**src/rtl/phy_tx_serializer.sv**
```systemverilog
// -----------------------------------------------------------------------------
// phy_tx_serializer
//
// Purpose:
//   Takes one encoded flit from the TX PHY manager and shifts it onto a
//   single-bit lane, LSB first, one bit per CLK. The frame is either the full
//   flit (NSYM symbols) or a shortened comma frame of 1 or 2 symbols. A
//   one-cycle done pulse follows the last bit and feeds back to the manager's
//   arbitration buffer.
//
// Ports:
//   CLK               in   1      system clock (single domain)
//   nRST              in   1      synchronous, active-low reset
//   start             in   1      1-cycle pulse; enc_flit / comma_length_sel valid
//   enc_flit          in   ENC_W  encoded frame, symbol k = [k*SYM_W +: SYM_W]
//   comma_length_sel  in   2      00 full, 01 one symbol, 10 two symbols,
//                                 11 reserved (full)
//   serial_out        out  1      lane bit, 0 when idle
//   tx_active         out  1      high while serial_out carries a frame bit
//   done              out  1      1-cycle pulse after the last frame bit
//   overrun           out  1      1-cycle pulse: start arrived while shifting
//
// States:
//   state   | meaning
//   S_IDLE  | waiting for start
//   S_SHIFT | driving shreg_q[0] onto the lane, one bit per cycle
//   S_DONE  | done pulse; a start here is accepted just like in S_IDLE
// -----------------------------------------------------------------------------
module phy_tx_serializer #(
  parameter int NSYM  = 5,
  parameter int SYM_W = 10
) (
  input  logic                    CLK,
  input  logic                    nRST,
  input  logic                    start,
  input  logic [NSYM*SYM_W-1:0]   enc_flit,
  input  logic [1:0]              comma_length_sel,
  output logic                    serial_out,
  output logic                    tx_active,
  output logic                    done,
  output logic                    overrun
);

  localparam int ENC_W = NSYM * SYM_W;
  localparam int CNT_W = $clog2(ENC_W);

  // Frame length is kept as len-1 so the terminal compare never needs a
  // counter wider than the largest bit index.
  localparam logic [CNT_W-1:0] LAST_FULL = CNT_W'(ENC_W - 1);
  localparam logic [CNT_W-1:0] LAST_ONE  = CNT_W'(SYM_W - 1);
  localparam logic [CNT_W-1:0] LAST_TWO  = CNT_W'(2 * SYM_W - 1);

  typedef enum logic [1:0] {
    S_IDLE  = 2'd0,
    S_SHIFT = 2'd1,
    S_DONE  = 2'd2
  } state_t;

  state_t             state_q,   state_d;
  logic [ENC_W-1:0]   shreg_q,   shreg_d;
  logic [CNT_W-1:0]   bit_cnt_q, bit_cnt_d;
  logic [CNT_W-1:0]   last_q,    last_d;
  logic               overrun_q, overrun_d;

  function automatic logic [CNT_W-1:0] last_index(input logic [1:0] sel);
    case (sel)
      2'b01:   return LAST_ONE;
      2'b10:   return LAST_TWO;
      default: return LAST_FULL;
    endcase
  endfunction

  always_ff @(posedge CLK) begin
    if (!nRST) begin
      state_q   <= S_IDLE;
      shreg_q   <= '0;
      bit_cnt_q <= '0;
      last_q    <= '0;
      overrun_q <= 1'b0;
    end else begin
      state_q   <= state_d;
      shreg_q   <= shreg_d;
      bit_cnt_q <= bit_cnt_d;
      last_q    <= last_d;
      overrun_q <= overrun_d;
    end
  end

  always_comb begin
    state_d   = state_q;
    shreg_d   = shreg_q;
    bit_cnt_d = bit_cnt_q;
    last_d    = last_q;
    overrun_d = 1'b0;

    case (state_q)
      S_SHIFT: begin
        // A start while shifting is dropped; only the overrun flag reacts.
        overrun_d = start;
        shreg_d   = shreg_q >> 1;
        bit_cnt_d = bit_cnt_q + CNT_W'(1);
        if (bit_cnt_q == last_q) begin
          state_d = S_DONE;
        end
      end

      default: begin
        // S_IDLE and S_DONE both accept a new frame.
        if (start) begin
          shreg_d   = enc_flit;
          last_d    = last_index(comma_length_sel);
          bit_cnt_d = '0;
          state_d   = S_SHIFT;
        end else begin
          state_d   = S_IDLE;
        end
      end
    endcase
  end

  // Outputs decode directly from registered state, so they change only on
  // the clock edge.
  assign tx_active  = (state_q == S_SHIFT);
  assign serial_out = tx_active & shreg_q[0];
  assign done       = (state_q == S_DONE);
  assign overrun    = overrun_q;

endmodule

```
**config.mk**
```make
export PLATFORM = ihp-sg13g2
export DESIGN_NAME = phy_tx_serializer
export DESIGN_NICKNAME = d
export VERILOG_FILES = /design/src/rtl/phy_tx_serializer.sv
export SDC_FILE = /design/constraint.sdc
export NUM_CORES = 1
export LEC_CHECK = 0
export ABC_AREA = 1
export BUFFER_PORTS_ARGS = -buffer_cell sg13g2_buf_2
export CAP_MARGIN = 5
export CORE_MARGIN = 20
export CORE_UTILIZATION = 40
export DETAILED_ROUTE_END_ITERATION = 10
export GPL_TIMING_DRIVEN = 0
export PLACE_DENSITY = 0.58
export RECOVER_POWER = 100
export SLEW_MARGIN = 20
export SYNTH_ARGS = -nofsm -noshare
export SYNTH_HDL_FRONTEND = slang
export SYNTH_SLANG_ARGS = --single-unit
```
**constraint.sdc**
```tcl
create_clock -name CLK -period 1.9 [get_ports CLK]
set_input_delay 0 -clock CLK [delete_from_list [all_inputs] [get_ports CLK]]
set_output_delay 0 -clock CLK [all_outputs]
set_load 0.01 [all_outputs]
```
==> results.md, run 1 <==
| Stage | Item | Reported |
|---|---|---|
| cts | Cell at the root of the clock tree | buf_4 |
| timing | Setup_tns | 0 ps |
| timing | Minimum clock period | 1560 ps |
| final layout | Nets@finish | 584 |
| timing | Timing-limited maximum frequency | 0.640 GHz |
| die | Area of the die | 25,900 um2 |
| timing | Total count of hold-check failures in the final report | 0 |
| critical path | Cell Chain, Critical Path | inv_4 -> nand2_1 -> inv_4 -> buf_1 -> buf_1 -> buf_1 -> buf_1 -> buf_1 |
| die | Die Ht | 161 um |
| yosys | Multiplexer area fraction after synthesis | 0% |
| critical path | Critical path peak fanout | 8 |
| yosys | Xor and xnor fraction of the mapped netlist area | 0.497% |
| critical path | Endpoint of the most critical register-to-register path | shreg_q[3] |
| final layout | Most used cells in the layout excluding fill and tap cells | dfrbpq_1, tiehi, buf_2 |
| global routing | Number of antenna violations at the first check in global routing | 0 |
| yosys | Summed instance area of the synthesized netlist | 5850 um2 |
| global routing | Pin count of the biggest net entering global routing | 17 |
| critical path | Most numerous cell on the critical path | buf_1 |
| route | Routed wire per std cell | 23.1 um |
| cts | Post-CTS Setup Inserts | 0 |
| yosys | Yosys cell types | 23 |
| die | Boundary pin count | 59 |
| die | Number of cell rows | 31 |
| final layout | Filler cell count in the final layout | 755 |
| run status | Result of the run | finished, violations left |
| hold path | Type of the tightest min-delay check | in -> reg |
| cts | H-tree depth reported by CTS | 4 |
| cts | Clock tree from TritonCTS | built |
| hold path | Hold Path End | shreg_q[28] |
| critical path | Register-to-Register Setup Slack | 370 ps |
| cts | Number of clock buffers inserted by TritonCTS | 17 |
| route | DRC marker count from the first detailed-route iteration | 104 |
| hold path | Worst hold stages | 4 |
| job | Number of maximum-capacitance violations | 0 |
| pwr | Power density over the cells | 412 nW/um2 |
| yosys | Area share of and/or/nand/nor cells after synthesis | 14.2% |
| route | Detailed-route DRC error count | 0 |
| timing | Setup-violating endpoint count in the final report | 0 |
| place | Post-placement setup slack | 558 ps |
| critical path | Element type at the critical path end | output pin |
| die | Core Area | 14,100 um2 |
| critical path | Startpoint of the most critical register-to-register path | state_q[1] |
| die | Initial core utilization | 41.4% |
| critical path | Crit Path Category | reg -> out |
| critical path | Arrival @ worst endpoint | 1560 ps |
| yosys | Flip-flop cell with the highest count after synthesis | dfrbpq_1 |
| final layout | Area growth, synth to finish | 39.5% |
| critical path | Worst R2R Path Depth | 9 |
| yosys | Dominant combinational cell family by area after synthesis | compound AO/OA/AOI/OAI gates |
| critical path | Category of the worst setup path launch point | flip-flop |
| pwr | Lkg Pwr | 429 nW |
| pwr | Max VDD drop | 6.90 mV |
| global routing | GRT Residual Overflow | 0 |
| timing | Least-Margin Pin Slew | 308 ps |
| place | Placer Congestion | 0.506 |
| die | Tap Cells | 0 |
| cts | # resized after CTS | 0 |
| timing | Final clock skew | 10.6 ps |
| pwr | Overall power after layout | 3.36 mW |
| final layout | Fraction of final layout cells with drive strength greater than 1 | 29.8% |
| yosys | Compound-Gate Fraction of Synth Area | 23.3% |
| place | Number of port buffers | 57 |
| cts | Worst-skew pair later-pin latency | 340 ps |
| cts | Clock transition time at the flip-flop clock pins of the worst setup and hold paths | 30 ps |
| yosys | Average cell area after synthesis | 18.9 um2 |
| yosys | Part of the Yosys area used for sequential elements | 53.6% |
| route | Total iterations of the first detailed-routing run | 4 |
| timing | Minimum setup slack in the final design | 339 ps |
| timing | Setup repair after global routing missed its margin | false |
| global routing | Wire length of the first global-routing pass | 19.6 mm |
| critical path | Family with the most delay on the worst path | buffers and inverters |
| hold path | Hold Path Origin | enc_flit[28] |
| place | Detailed placement HPWL | 9.00 mm |
| critical path | Slowest Stage Delay on Critical Path | 200 ps |
| cts | Maximum buffer depth of the clock tree | 2 |
| route | ANT nets after route | 0 |
| route | Drt via density | 5.24 |
| global routing | Overall fraction of global-route tracks in use | 6.77% |
| global routing | Vias in the first global route | 3,083 |
| route | Overall via count from detail_route | 2,760 |
| cts | Clock sink count | 64 |
| final layout | Post-Route Utilization | 57.8% |
| run status | Violations in the final reports | max-fanout violations |
| critical path | Required time at the worst-slack endpoint | 1900 ps |
| yosys | Yosys warning total | 1 |
| timing | Crit share post-route | 82.2% |
| cts | Number of hold buffers added after CTS | 56 |
| yosys | Syn Inst Count | 310 |
| timing | Final-report max-slew violation count | 0 |
| route | Routed WL | 12.2 mm |
| die | Width of the die | 161 um |
| timing | Pins over their fanout limit | 1 |
| timing | Rel. slew slack | 87.7% |
| yosys | Flops & latches, synth | 64 |
| final layout | Antenna Diode Count | 0 |
| critical path | Buffers and inverters on the worst path | 7 |
| critical path | Cell with the biggest individual delay on the critical path | buf_1 |
-- kinds of logic (layout without fill, tap and decap cells) --
group                  count (synthesis)  count (layout)
other                                  1              64
flip-flops                            64              64
XOR/XNOR                               2               2
AO/OA/AOI/OAI                        112             112
buffers and inverters                 38             192
AND/OR/NAND/NOR                       93              93
-- worst min-delay path: stages --
cell and delay (ps):
dlygate4sd3_1 360, buf_2 80, nand2_1 40, a21oi_2 50
-- routing by layer --
metal | part of all wire, % | track usage [%] | routed length (um) | vias to the layer above
Metal2 | 53 | 16.8 | 6490 | 1207
Metal4 | 1.6 | 0 | 200 | 0
Metal5 | 0 | 0 | 0 | -
Metal3 | 45 | 11.0 | 5470 | 34
Metal1 | - | - | - | 1519
-- report_power, final --
group,internal (mW),switching (mW)
Sequential,1.93,0.0350
Combinational,0.192,0.203
Clock,0.633,0.366
Total,2.76,0.603
-- cells in the mapped netlist, types with 2 or more instances --
cell type  number  area share [%]
a21oi_1         9             1.4
a21oi_2        47              12
a22oi_1        52             9.7
buf_2           8             1.2
buf_4           3            0.75
buf_8          11             4.4
dfrbpq_1       64              54
inv_1          12             1.1
inv_4           3            0.56
nand2_1        32             4.0
nand2_2        33             6.1
nand3_1         2            0.31
nor2_1         12             1.5
nor2b_1         2            0.31
nor3_1          8             1.2
o21ai_1         4            0.62
xnor2_1         2            0.50
-- metrics by stage --
stage / cell area [um2] / hold slack [ps] / std cells
6_report: 8160 / 225 / 527
5_1_grt: 8160 / 196 / 527
4_1_cts: 8300 / 208 / 527
3_5_place_dp: 6990 / 166 / 454
3_3_place_gp: 6820 / 188 / 430
2_1_floorplan: 6300 / 101 / 373
-- sequential cells by signal, indices dropped and copies added (netlist names) --
register / cells
overrun: 1
last_q: 5
bit_cnt_q: 6
state_q: 2
shreg_q: 50
-- worst max path at each step --
stage / start / end / slack (ps) / cells after the start
after floorplan: state_q[1] / shreg_q[19] / 1030 / 7
after global placement: state_q[1] / shreg_q[11] / 900 / 7
after detailed placement: state_q[1] / shreg_q[10] / 560 / 9
after CTS: state_q[1] / tx_active / 420 / 8
after global routing: state_q[1] / tx_active / 180 / 8
final: state_q[1] / tx_active / 340 / 8
-- area by class of cell --
type	instances	area, um2	area share, %
Sequential cell	64	3140	38.4
Inverter	15	98.0	1.20
Buffer	23	272	3.34
Clock buffer	17	392	4.81
Tie cell	64	464	5.70
Multi-Input combinational cell	207	2200	26.9
Timing Repair Buffer	137	1600	19.6
Note: power is estimated with default switching activity, not from simulation.
==> run 2, diff against run 1 <==
--- a/config.mk
+++ b/config.mk
@@ -5,14 +5,14 @@
 export SDC_FILE = /design/constraint.sdc
 export NUM_CORES = 1
 export LEC_CHECK = 0
-export ABC_AREA = 1
+export ABC_AREA = 0
 export BUFFER_PORTS_ARGS = -buffer_cell sg13g2_buf_2
 export CAP_MARGIN = 5
 export CORE_MARGIN = 20
 export CORE_UTILIZATION = 40
 export DETAILED_ROUTE_END_ITERATION = 10
 export GPL_TIMING_DRIVEN = 0
-export PLACE_DENSITY = 0.58
+export PLACE_DENSITY = 0.6
 export RECOVER_POWER = 100
 export SLEW_MARGIN = 20
 export SYNTH_ARGS = -nofsm -noshare
==> constraint.sdc (replaced) <==
create_clock -name CLK -period 1.35 [get_ports CLK]
set_input_delay 0 -clock CLK [delete_from_list [all_inputs] [get_ports CLK]]
set_output_delay 0 -clock CLK [all_outputs]
set_load 0.01 [all_outputs]
==> results.md, run 2 <==
| Stage | Item | Reported | vs previous |
|---|---|---|---|
| timing | Final clock skew | 4.36 ps | -6.22 ps |
| final layout | Most frequent standard cell in the layout excluding fill and tap cells | nor2_1 |  |
| cts | Cell at the root of the clock tree | buf_4 |  |
| route | ANT nets after route | 0 | unchanged |
| yosys | Yosys cell types | 29 | +26% |
| timing | Timing-limited maximum frequency | 0.827 GHz |  |
| cts | Post-CTS Setup Inserts | 0 | unchanged |
| timing | Least-Margin Pin Slew | 242 ps | -66.3 ps |
| cts | Worst-skew pair later-pin latency | 330 ps | about the same |
| global routing | Vias in the first global route | 3,229 | +4.7% |
| run status | Violations in the final reports | max-fanout violations |  |
| final layout | Antenna Diode Count | 0 | unchanged |
| yosys | Flops & latches, synth | 64 | unchanged |
| final layout | Filler cell count in the final layout | 753 | -0.26% |
| place | Cell total after placement | 492 | +8.4% |
| pwr | Power density over the cells | 578 nW/um2 | +40% |
| job | Number of maximum-capacitance violations | 0 | unchanged |
| cts | Maximum buffer depth of the clock tree | 2 | unchanged |
| global routing | Overall fraction of global-route tracks in use | 6.58% | -0.20 points |
| die | Core Area | 14,400 um2 | +2.0% |
| route | Total iterations of the first detailed-routing run | 6 | +2 |
| timing | Total count of hold-check failures in the final report | 0 | unchanged |
| final layout | Area growth, synth to finish | 40.4% |  |
| critical path | Critical path peak fanout | 8 | unchanged |
| critical path | Cell Chain, Critical Path | nand2b_2 -> inv_2 -> buf_8 -> buf_2 -> buf_8 -> buf_1 -> nor2_1 -> nor3_1 |  |
| die | Initial core utilization | 42.3% | +0.88 points |
| route | Routed wire per std cell | 21.1 um | -8.7% |
| route | Routed WL | 12.0 mm | -1.7% |
| timing | Minimum clock period | 1210 ps |  |
| pwr | Proportion of power drawn by flip-flops and latches | 57.8% | -0.7 points |
| critical path | Crit Path Category | reg -> reg |  |
| yosys | Syn Inst Count | 348 | +12% |
| critical path | Cell with the biggest individual delay on the critical path | dfrbpq_1 |  |
| timing | Setup repair after global routing missed its margin | false |  |
| cts | Number of clock buffers inserted by TritonCTS | 17 | unchanged |
| cts | H-tree depth reported by CTS | 4 | unchanged |
| yosys | Leading cell types by count after synthesis | nor2_1, dfrbpq_1, nor3_1, mux2_1 |  |
| route | DRC marker count from the first detailed-route iteration | 130 | +25% |
| yosys | Flip-flop cell with the highest count after synthesis | dfrbpq_1 |  |
| die | Number of cell rows | 31 | unchanged |
| yosys | Share of the synthesized area in the top cell type | 51.5% | -2.2 points |
| critical path | Element type at the critical path end | flip-flop |  |
| global routing | Number of antenna violations at the first check in global routing | 0 | unchanged |
| yosys | Yosys warning total | 1 | unchanged |
| global routing | Pin count of the biggest net entering global routing | 17 | unchanged |
| yosys | Library cell occupying the most area in the post-synthesis netlist | dfrbpq_1 |  |
| route | Overall via count from detail_route | 2,851 | +3.3% |
| route | Detailed-route DRC error count | 0 | unchanged |
| place | Placer Congestion | 0.507 | +0.16% |
| cts | Clock tree from TritonCTS | built |  |
| timing | Final-report max-slew violation count | 0 | unchanged |
| pwr | Switching share of total power | 17.8% | -0.19 points |
| place | Detailed placement HPWL | 8.86 mm | -1.5% |
| yosys | Average cell area after synthesis | 17.5 um2 | -7.2% |
| critical path | Register-to-Register Setup Slack | 140 ps | -230 ps |
| pwr | Fraction of power consumed by combinational cells | 13.6% | +1.9 points |
| final layout | Count of placed standard cells in the final layout, fillers left out | 567 | +7.6% |
| pwr | Sw Pwr | 877 uW | +45% |
| critical path | Category of the worst setup path launch point | flip-flop |  |
| global routing | GRT Residual Overflow | 0 | unchanged |
| route | Drt via density | 5.03 | -4.0% |
| critical path | Arrival @ worst endpoint | 1410 ps | -150 ps |
| final layout | Register with the most flip-flops | shreg_q |  |
| critical path | Slowest Stage Delay on Critical Path | 170 ps | -30 ps |
| hold path | Type of the tightest min-delay check | in -> reg |  |
| place | Number of port buffers | 57 | unchanged |
| timing | Rel. slew slack | 90.4% | +2.6 points |
| timing | Pins over their fanout limit | 1 | unchanged |
| cts | Clock transition time at the flip-flop clock pins of the worst setup and hold paths | 30 ps | about the same |
| yosys | Part of the Yosys area used for sequential elements | 51.5% | -2.2 points |
| yosys | Cells taking the most area after synthesis | dfrbpq_1, mux2_1, nor2_1 |  |
| die | Boundary pin count | 59 | unchanged |
| die | Width of the die | 163 um | +1.5% |
| yosys | Count leader, synth | nor2_1 |  |
| pwr | Lkg Pwr | 430 nW | +0.21% |
| final layout | Post-Route Utilization | 59.4% | +1.6 points |
| cts | Clock sink count | 64 | unchanged |
| timing | Crit share post-route | 89.6% |  |
| final layout | Largest registers ranked by flip-flop count | shreg_q x50, bit_cnt_q x6, last_q x5 |  |
| pwr | Internal power contribution | 4.06 mW | +47% |
| die | Tap Cells | 0 | unchanged |
| critical path | Required time at the worst-slack endpoint | 1550 ps | -350 ps |
| final layout | Number of flip-flops under the largest register name | 50 | unchanged |
| pwr | Clock network power share | 28.5% | -1.2 points |
| final layout | Most used cells in the layout excluding fill and tap cells | nor2_1, dfrbpq_1, tiehi |  |
| pwr | Max VDD drop | 5.12 mV | -26% |
| timing | Setup-violating endpoint count in the final report | 0 | unchanged |
| final layout | Nets@finish | 624 | +6.8% |
| timing | Setup_tns | 0 ps | unchanged |
| die | Die Ht | 163 um | +1.5% |
| die | Area of the die | 26,700 um2 | +3.1% |
| critical path | Most numerous cell on the critical path | buf_8 |  |
| final layout | Fraction of final layout cells with drive strength greater than 1 | 15.2% | -15 points |
| yosys | Summed instance area of the synthesized netlist | 6090 um2 | +4.2% |
| run status | Result of the run | finished, violations left |  |
| global routing | Wire length of the first global-routing pass | 19.8 mm | +1.2% |
run 2: cell count changes after synthesis, sizes merged, moves of 2 or more:
cell / previous run / this run
a21oi: 56 / 10
mux2: 0 / 51
xnor2: 2 / 5
a22oi: 52 / 1
nand2: 65 / 8
and3: 0 / 2
nor3: 8 / 54
nor2: 13 / 106
inv: 15 / 5
run 2: final timing paths:
| kind | start | to | cells past startpoint |
|---|---|---|---|
| setup / recovery | state_q[1] | shreg_q[14] | 8 |
| setup reg to reg | state_q[1] | shreg_q[14] | 8 |
| hold / removal | start | shreg_q[39] | 5 |
| hold reg to reg | last_q[4] | last_q[4] | 2 |
run 2: power by group through the flow:
stage	Sequential (mW)	Combinational, mW	Clock (mW)
6_report	2.86	0.674	1.41
5_1_grt	2.87	0.758	1.53
4_1_cts	2.86	0.684	1.45
3_5_place_dp	2.88	0.574	0
3_3_place_gp	2.88	0.540	0
2_1_floorplan	2.86	0.406	0
run 2: final cells by class:
type                    count  area, um2  area share [%]
tie cells                  64        464            5.43
flip-flops and latches     64       3140            36.7
repair buffers            139       1630            19.1
inverters                   5       29.0           0.340
multi-input cells         254       2620            30.6
clock buffers              17        392            4.58
plain buffers              24        274            3.20
run 2: logic make-up (layout without fill, tap and decap cells):
group / after synthesis / in the layout / synth area share (%)
buffers and inverters: 29 / 185 / 5.18
and+or+nand+nor: 182 / 182 / 24.3
xor gates and xnor gates: 6 / 6 / 1.43
muxes: 51 / 51 / 15.2
AOI/OAI and AO/OA: 15 / 15 / 2.26
other: 1 / 64 / 0.119
DFF: 64 / 64 / 51.5
run 2: timing repair:
item,CTS,global route
hold buffers,58,0
setup endpoints to repair,0,9
gates resized for setup,0,2
hold endpoints to repair,58,0
run 2: metrics by stage:
step	hold slack, ps	cell area (um2)	setup slack (ps)	total power [mW]
2_1_floorplan	81.7	6550	540	3.27
3_3_place_gp	190	7060	453	3.42
3_5_place_dp	190	7240	33.9	3.46
4_1_cts	40.8	8580	9.63	5.00
5_1_grt	50.7	8550	8.80	5.16
6_report	50.4	8550	141	4.94
run 2: metal layers:
metal   routed length, um  vias up  track usage (%)
Metal1                  -     1596                -
Metal2               6600     1231             16.4
Metal3               5270       24             10.5
Metal4                 72        0                0
Metal5                  0        -                0
run 2: critical path: cells and delay by family, from the launching register on:
kind	cells	cell delay, ps
buf+inv	5	620
flops	1	170
simple gates	3	290
==> run 3, diff against run 2 <==
--- a/config.mk
+++ b/config.mk
@@ -5,7 +5,7 @@
 export SDC_FILE = /design/constraint.sdc
 export NUM_CORES = 1
 export LEC_CHECK = 0
-export ABC_AREA = 0
+export ABC_AREA = 1
 export BUFFER_PORTS_ARGS = -buffer_cell sg13g2_buf_2
 export CAP_MARGIN = 5
 export CORE_MARGIN = 20
==> results.md, run 3 (synthesis gave the netlist of run 1 again) <==
| Stage | Item | Reported | vs previous |
|---|---|---|---|
| run status | Result of the run | finished, violations left |  |
| run status | Violations in the final reports | max-fanout violations |  |
| global routing | Pin count of the biggest net entering global routing | 17 | unchanged |
| die | Boundary pin count | 59 | unchanged |
| critical path | Family with the most delay on the worst path | simple AND/OR/NAND/NOR gates |  |
| global routing | Vias in the first global route | 3,046 | -5.7% |
| timing | Rel. slew slack | 89.0% | -1.3 points |
| route | Routed wire per std cell | 23.4 um | +11% |
| hold path | Hold Path End | shreg_q[41] |  |
| die | Core Area | 14,100 um2 | -2.0% |
| final layout | Filler cell count in the final layout | 795 | +5.6% |
| cts | Number of clock buffers inserted by TritonCTS | 17 | unchanged |
| final layout | Number of flip-flops under the largest register name | 50 | unchanged |
| timing | Post-route worst hold slack | 230 ps | +180 ps |
| die | Tap Cells | 0 | unchanged |
| pwr | Max VDD drop | 41.4 mV | +710% |
| critical path | Startpoint of the most critical register-to-register path | bit_cnt_q[0] |  |
| critical path | Category of the worst setup path launch point | flip-flop |  |
| final layout | Largest registers ranked by flip-flop count | shreg_q x50, bit_cnt_q x6, last_q x5 |  |
| route | Detailed-route DRC error count | 0 | unchanged |
| critical path | Crit Path Category | reg -> reg |  |
| hold path | Hold Path Origin | enc_flit[41] |  |
| critical path | Buffers and inverters on the worst path | 1 | -4 |
| timing | Final clock skew | 4.38 ps | +0.0124 ps |
| route | Routed WL | 12.4 mm | +3.5% |
| route | Drt via density | 5.40 | +7.5% |
| global routing | Grt peak-use layer | Metal2 |  |
| timing | Final-report max-slew violation count | 0 | unchanged |
| timing | Setup-violating endpoint count in the final report | 0 | unchanged |
| cts | Clock transition time at the flip-flop clock pins of the worst setup and hold paths | 30 ps | about the same |
| global routing | GRT Residual Overflow | 0 | unchanged |
| final layout | Register with the most flip-flops | shreg_q |  |
| cts | Clock sink count | 64 | unchanged |
| critical path | Endpoint of the most critical register-to-register path | bit_cnt_q[5] |  |
| critical path | Register-to-Register Setup Slack | 50 ps | -90 ps |
| pwr | Overall power after layout | 4.75 mW | -3.8% |
| place | Number of port buffers | 57 | unchanged |
| critical path | Worst R2R Path Depth | 6 | -2 |
| cts | Maximum buffer depth of the clock tree | 2 | unchanged |
| final layout | Fraction of final layout cells with drive strength greater than 1 | 27.8% | +13 points |
| critical path | Cell Chain, Critical Path | nand2_1 -> nor3_2 -> nand3_1 -> nand2_1 -> nor2b_1 -> dlygate4sd3_1 |  |
| pwr | Lkg Pwr | 425 nW | -1.1% |
| final layout | Most used cells in the layout excluding fill and tap cells | dfrbpq_1, tiehi, buf_2 |  |
| timing | Minimum clock period | 1300 ps | +88.4 ps |
| critical path | Most numerous cell on the critical path | nand2_1 |  |
| cts | Clock tree from TritonCTS | built |  |
| die | Area of the die | 25,900 um2 | -3.0% |
| timing | Total count of hold-check failures in the final report | 0 | unchanged |
| critical path | Critical path peak fanout | 6 | -2 |
| critical path | Element type at the critical path end | flip-flop |  |
| timing | Timing-limited maximum frequency | 0.771 GHz | -6.8% |
| route | Detail Route Metal3 WL | 5.52 mm | +4.6% |
| route | Metal2 Wirelength | 6.61 mm | +0.17% |
| global routing | Global-route Metal2 utilization | 17.1% | +0.66 points |
| final layout | Antenna Diode Count | 0 | unchanged |
| critical path | Slowest Stage Delay on Critical Path | 380 ps | +210 ps |
| route | Overall via count from detail_route | 2,859 | +0.28% |
| place | Placer Congestion | 0.503 | -0.71% |
| route | Metal4 wire length | 238 um | +230% |
| hold path | Type of the tightest min-delay check | in -> reg |  |
| global routing | Metal4 track utilization from global routing | 0% | unchanged |
| hold path | Worst hold stages | 4 | -1 |
| pwr | Power density over the cells | 585 nW/um2 | +1.3% |
| cts | Worst-skew pair later-pin latency | 330 ps | about the same |
| global routing | Overall fraction of global-route tracks in use | 6.73% | +0.16 points |
| cts | H-tree depth reported by CTS | 4 | unchanged |
| critical path | Cell with the biggest individual delay on the critical path | dlygate4sd3_1 |  |
| die | Width of the die | 161 um | -1.5% |
| route | DRC marker count from the first detailed-route iteration | 110 | -15% |
| global routing | Global-route Metal3 utilization | 10.6% | +0.058 points |
| die | Number of cell rows | 31 | unchanged |
| timing | Least-Margin Pin Slew | 275 ps | +33.8 ps |
| final layout | Area growth, synth to finish | 38.9% |  |
| timing | Crit share post-route | 96.1% | +6.6 points |
| final layout | Nets@finish | 586 | -6.1% |
| global routing | Number of antenna violations at the first check in global routing | 0 | unchanged |
| global routing | Wire length of the first global-routing pass | 19.4 mm | -1.8% |
| job | Number of maximum-capacitance violations | 0 | unchanged |
| timing | Pins over their fanout limit | 1 | unchanged |
| critical path | Required time at the worst-slack endpoint | 1570 ps | +20 ps |
| die | Die Ht | 161 um | -1.5% |
| route | Total iterations of the first detailed-routing run | 4 | -2 |
| route | ANT nets after route | 0 | unchanged |
| die | Initial core utilization | 41.4% | -0.88 points |
| critical path | Arrival @ worst endpoint | 1510 ps | +100 ps |
| cts | Cell at the root of the clock tree | buf_4 |  |
| place | Detailed placement HPWL | 9.07 mm | +2.3% |
[run 3: changes by cell type in the layout (fill, tap and decap cells not counted), sizes merged, moves of 2 or more]
cell,delta
nand2,+57
a21oi,+46
nor2,-93
mux2,-51
and3,-2
nor3,-46
a22oi,+51
xnor2,-3
dlygate4sd3,-2
inv,+10
[run 3: per-layer routing]
layer,vias to the layer above,share of wire (%)
Metal1,1521,-
Metal4,0,1.9
Metal2,1288,53
Metal3,50,45
Metal5,-,0
[run 3: worst reg2reg max path, stage by stage, from the launching register on]
cell and delay (ps):
dfrbpq_1 230, nand2_1 130, nor3_2 120, nand3_1 140, nand2_1 60, nor2b_1 110
dlygate4sd3_1 380
[run 3: area by class of cell]
type | count | area, um2 | area share [%]
tie | 64 | 464 | 5.72
buffer | 23 | 294 | 3.62
clock buffer | 17 | 392 | 4.83
timing repair buffer | 139 | 1630 | 20.1
sequential | 64 | 3140 | 38.6
inverter | 15 | 98.0 | 1.21
multi-input combinational | 207 | 2110 | 26.0
[run 3: how the worst max path moves through the flow]
stage / start / cells past startpoint / to / slack (ps)
3_3_place_gp: state_q[1] / 7 / shreg_q[10] / 350
4_1_cts: state_q[1] / 8 / last_q[5] / 20
6_report: bit_cnt_q[0] / 6 / bit_cnt_q[5] / 50
3_5_place_dp: state_q[1] / 9 / shreg_q[5] / 10
2_1_floorplan: state_q[1] / 7 / shreg_q[19] / 480
5_1_grt: bit_cnt_q[0] / 6 / bit_cnt_q[5] / -20
[run 3: power by group]
group / switching [mW] / total (mW) / internal [mW]
registers: 0.0484 / 2.77 / 2.72
logic: 0.282 / 0.562 / 0.280
clock network: 0.531 / 1.42 / 0.892
[run 3: repair_timing]
item / 4_1_cts / 5_1_grt
setup buffers: 0 / 2
endpoints found under the hold margin: 59 / 0
gates resized for setup: 2 / 4
endpoints found under the setup margin: 3 / 36
hold buffers: 56 / 0
[run 3: metrics by stage]
stage / std cells / setup TNS (ps) / area [um2] / setup slack [ps] / util, %
global placement: 430 / 0 / 6820 / 355 / 48.3
global route: 529 / -18.4 / 8120 / -18.4 / 57.5
floorplan: 373 / 0 / 6300 / 481 / -
CTS: 527 / 0 / 8300 / 18.5 / 58.8
detailed placement: 454 / 0 / 6990 / 14.0 / 49.5
finish: 529 / 0 / 8120 / 52.3 / 57.5
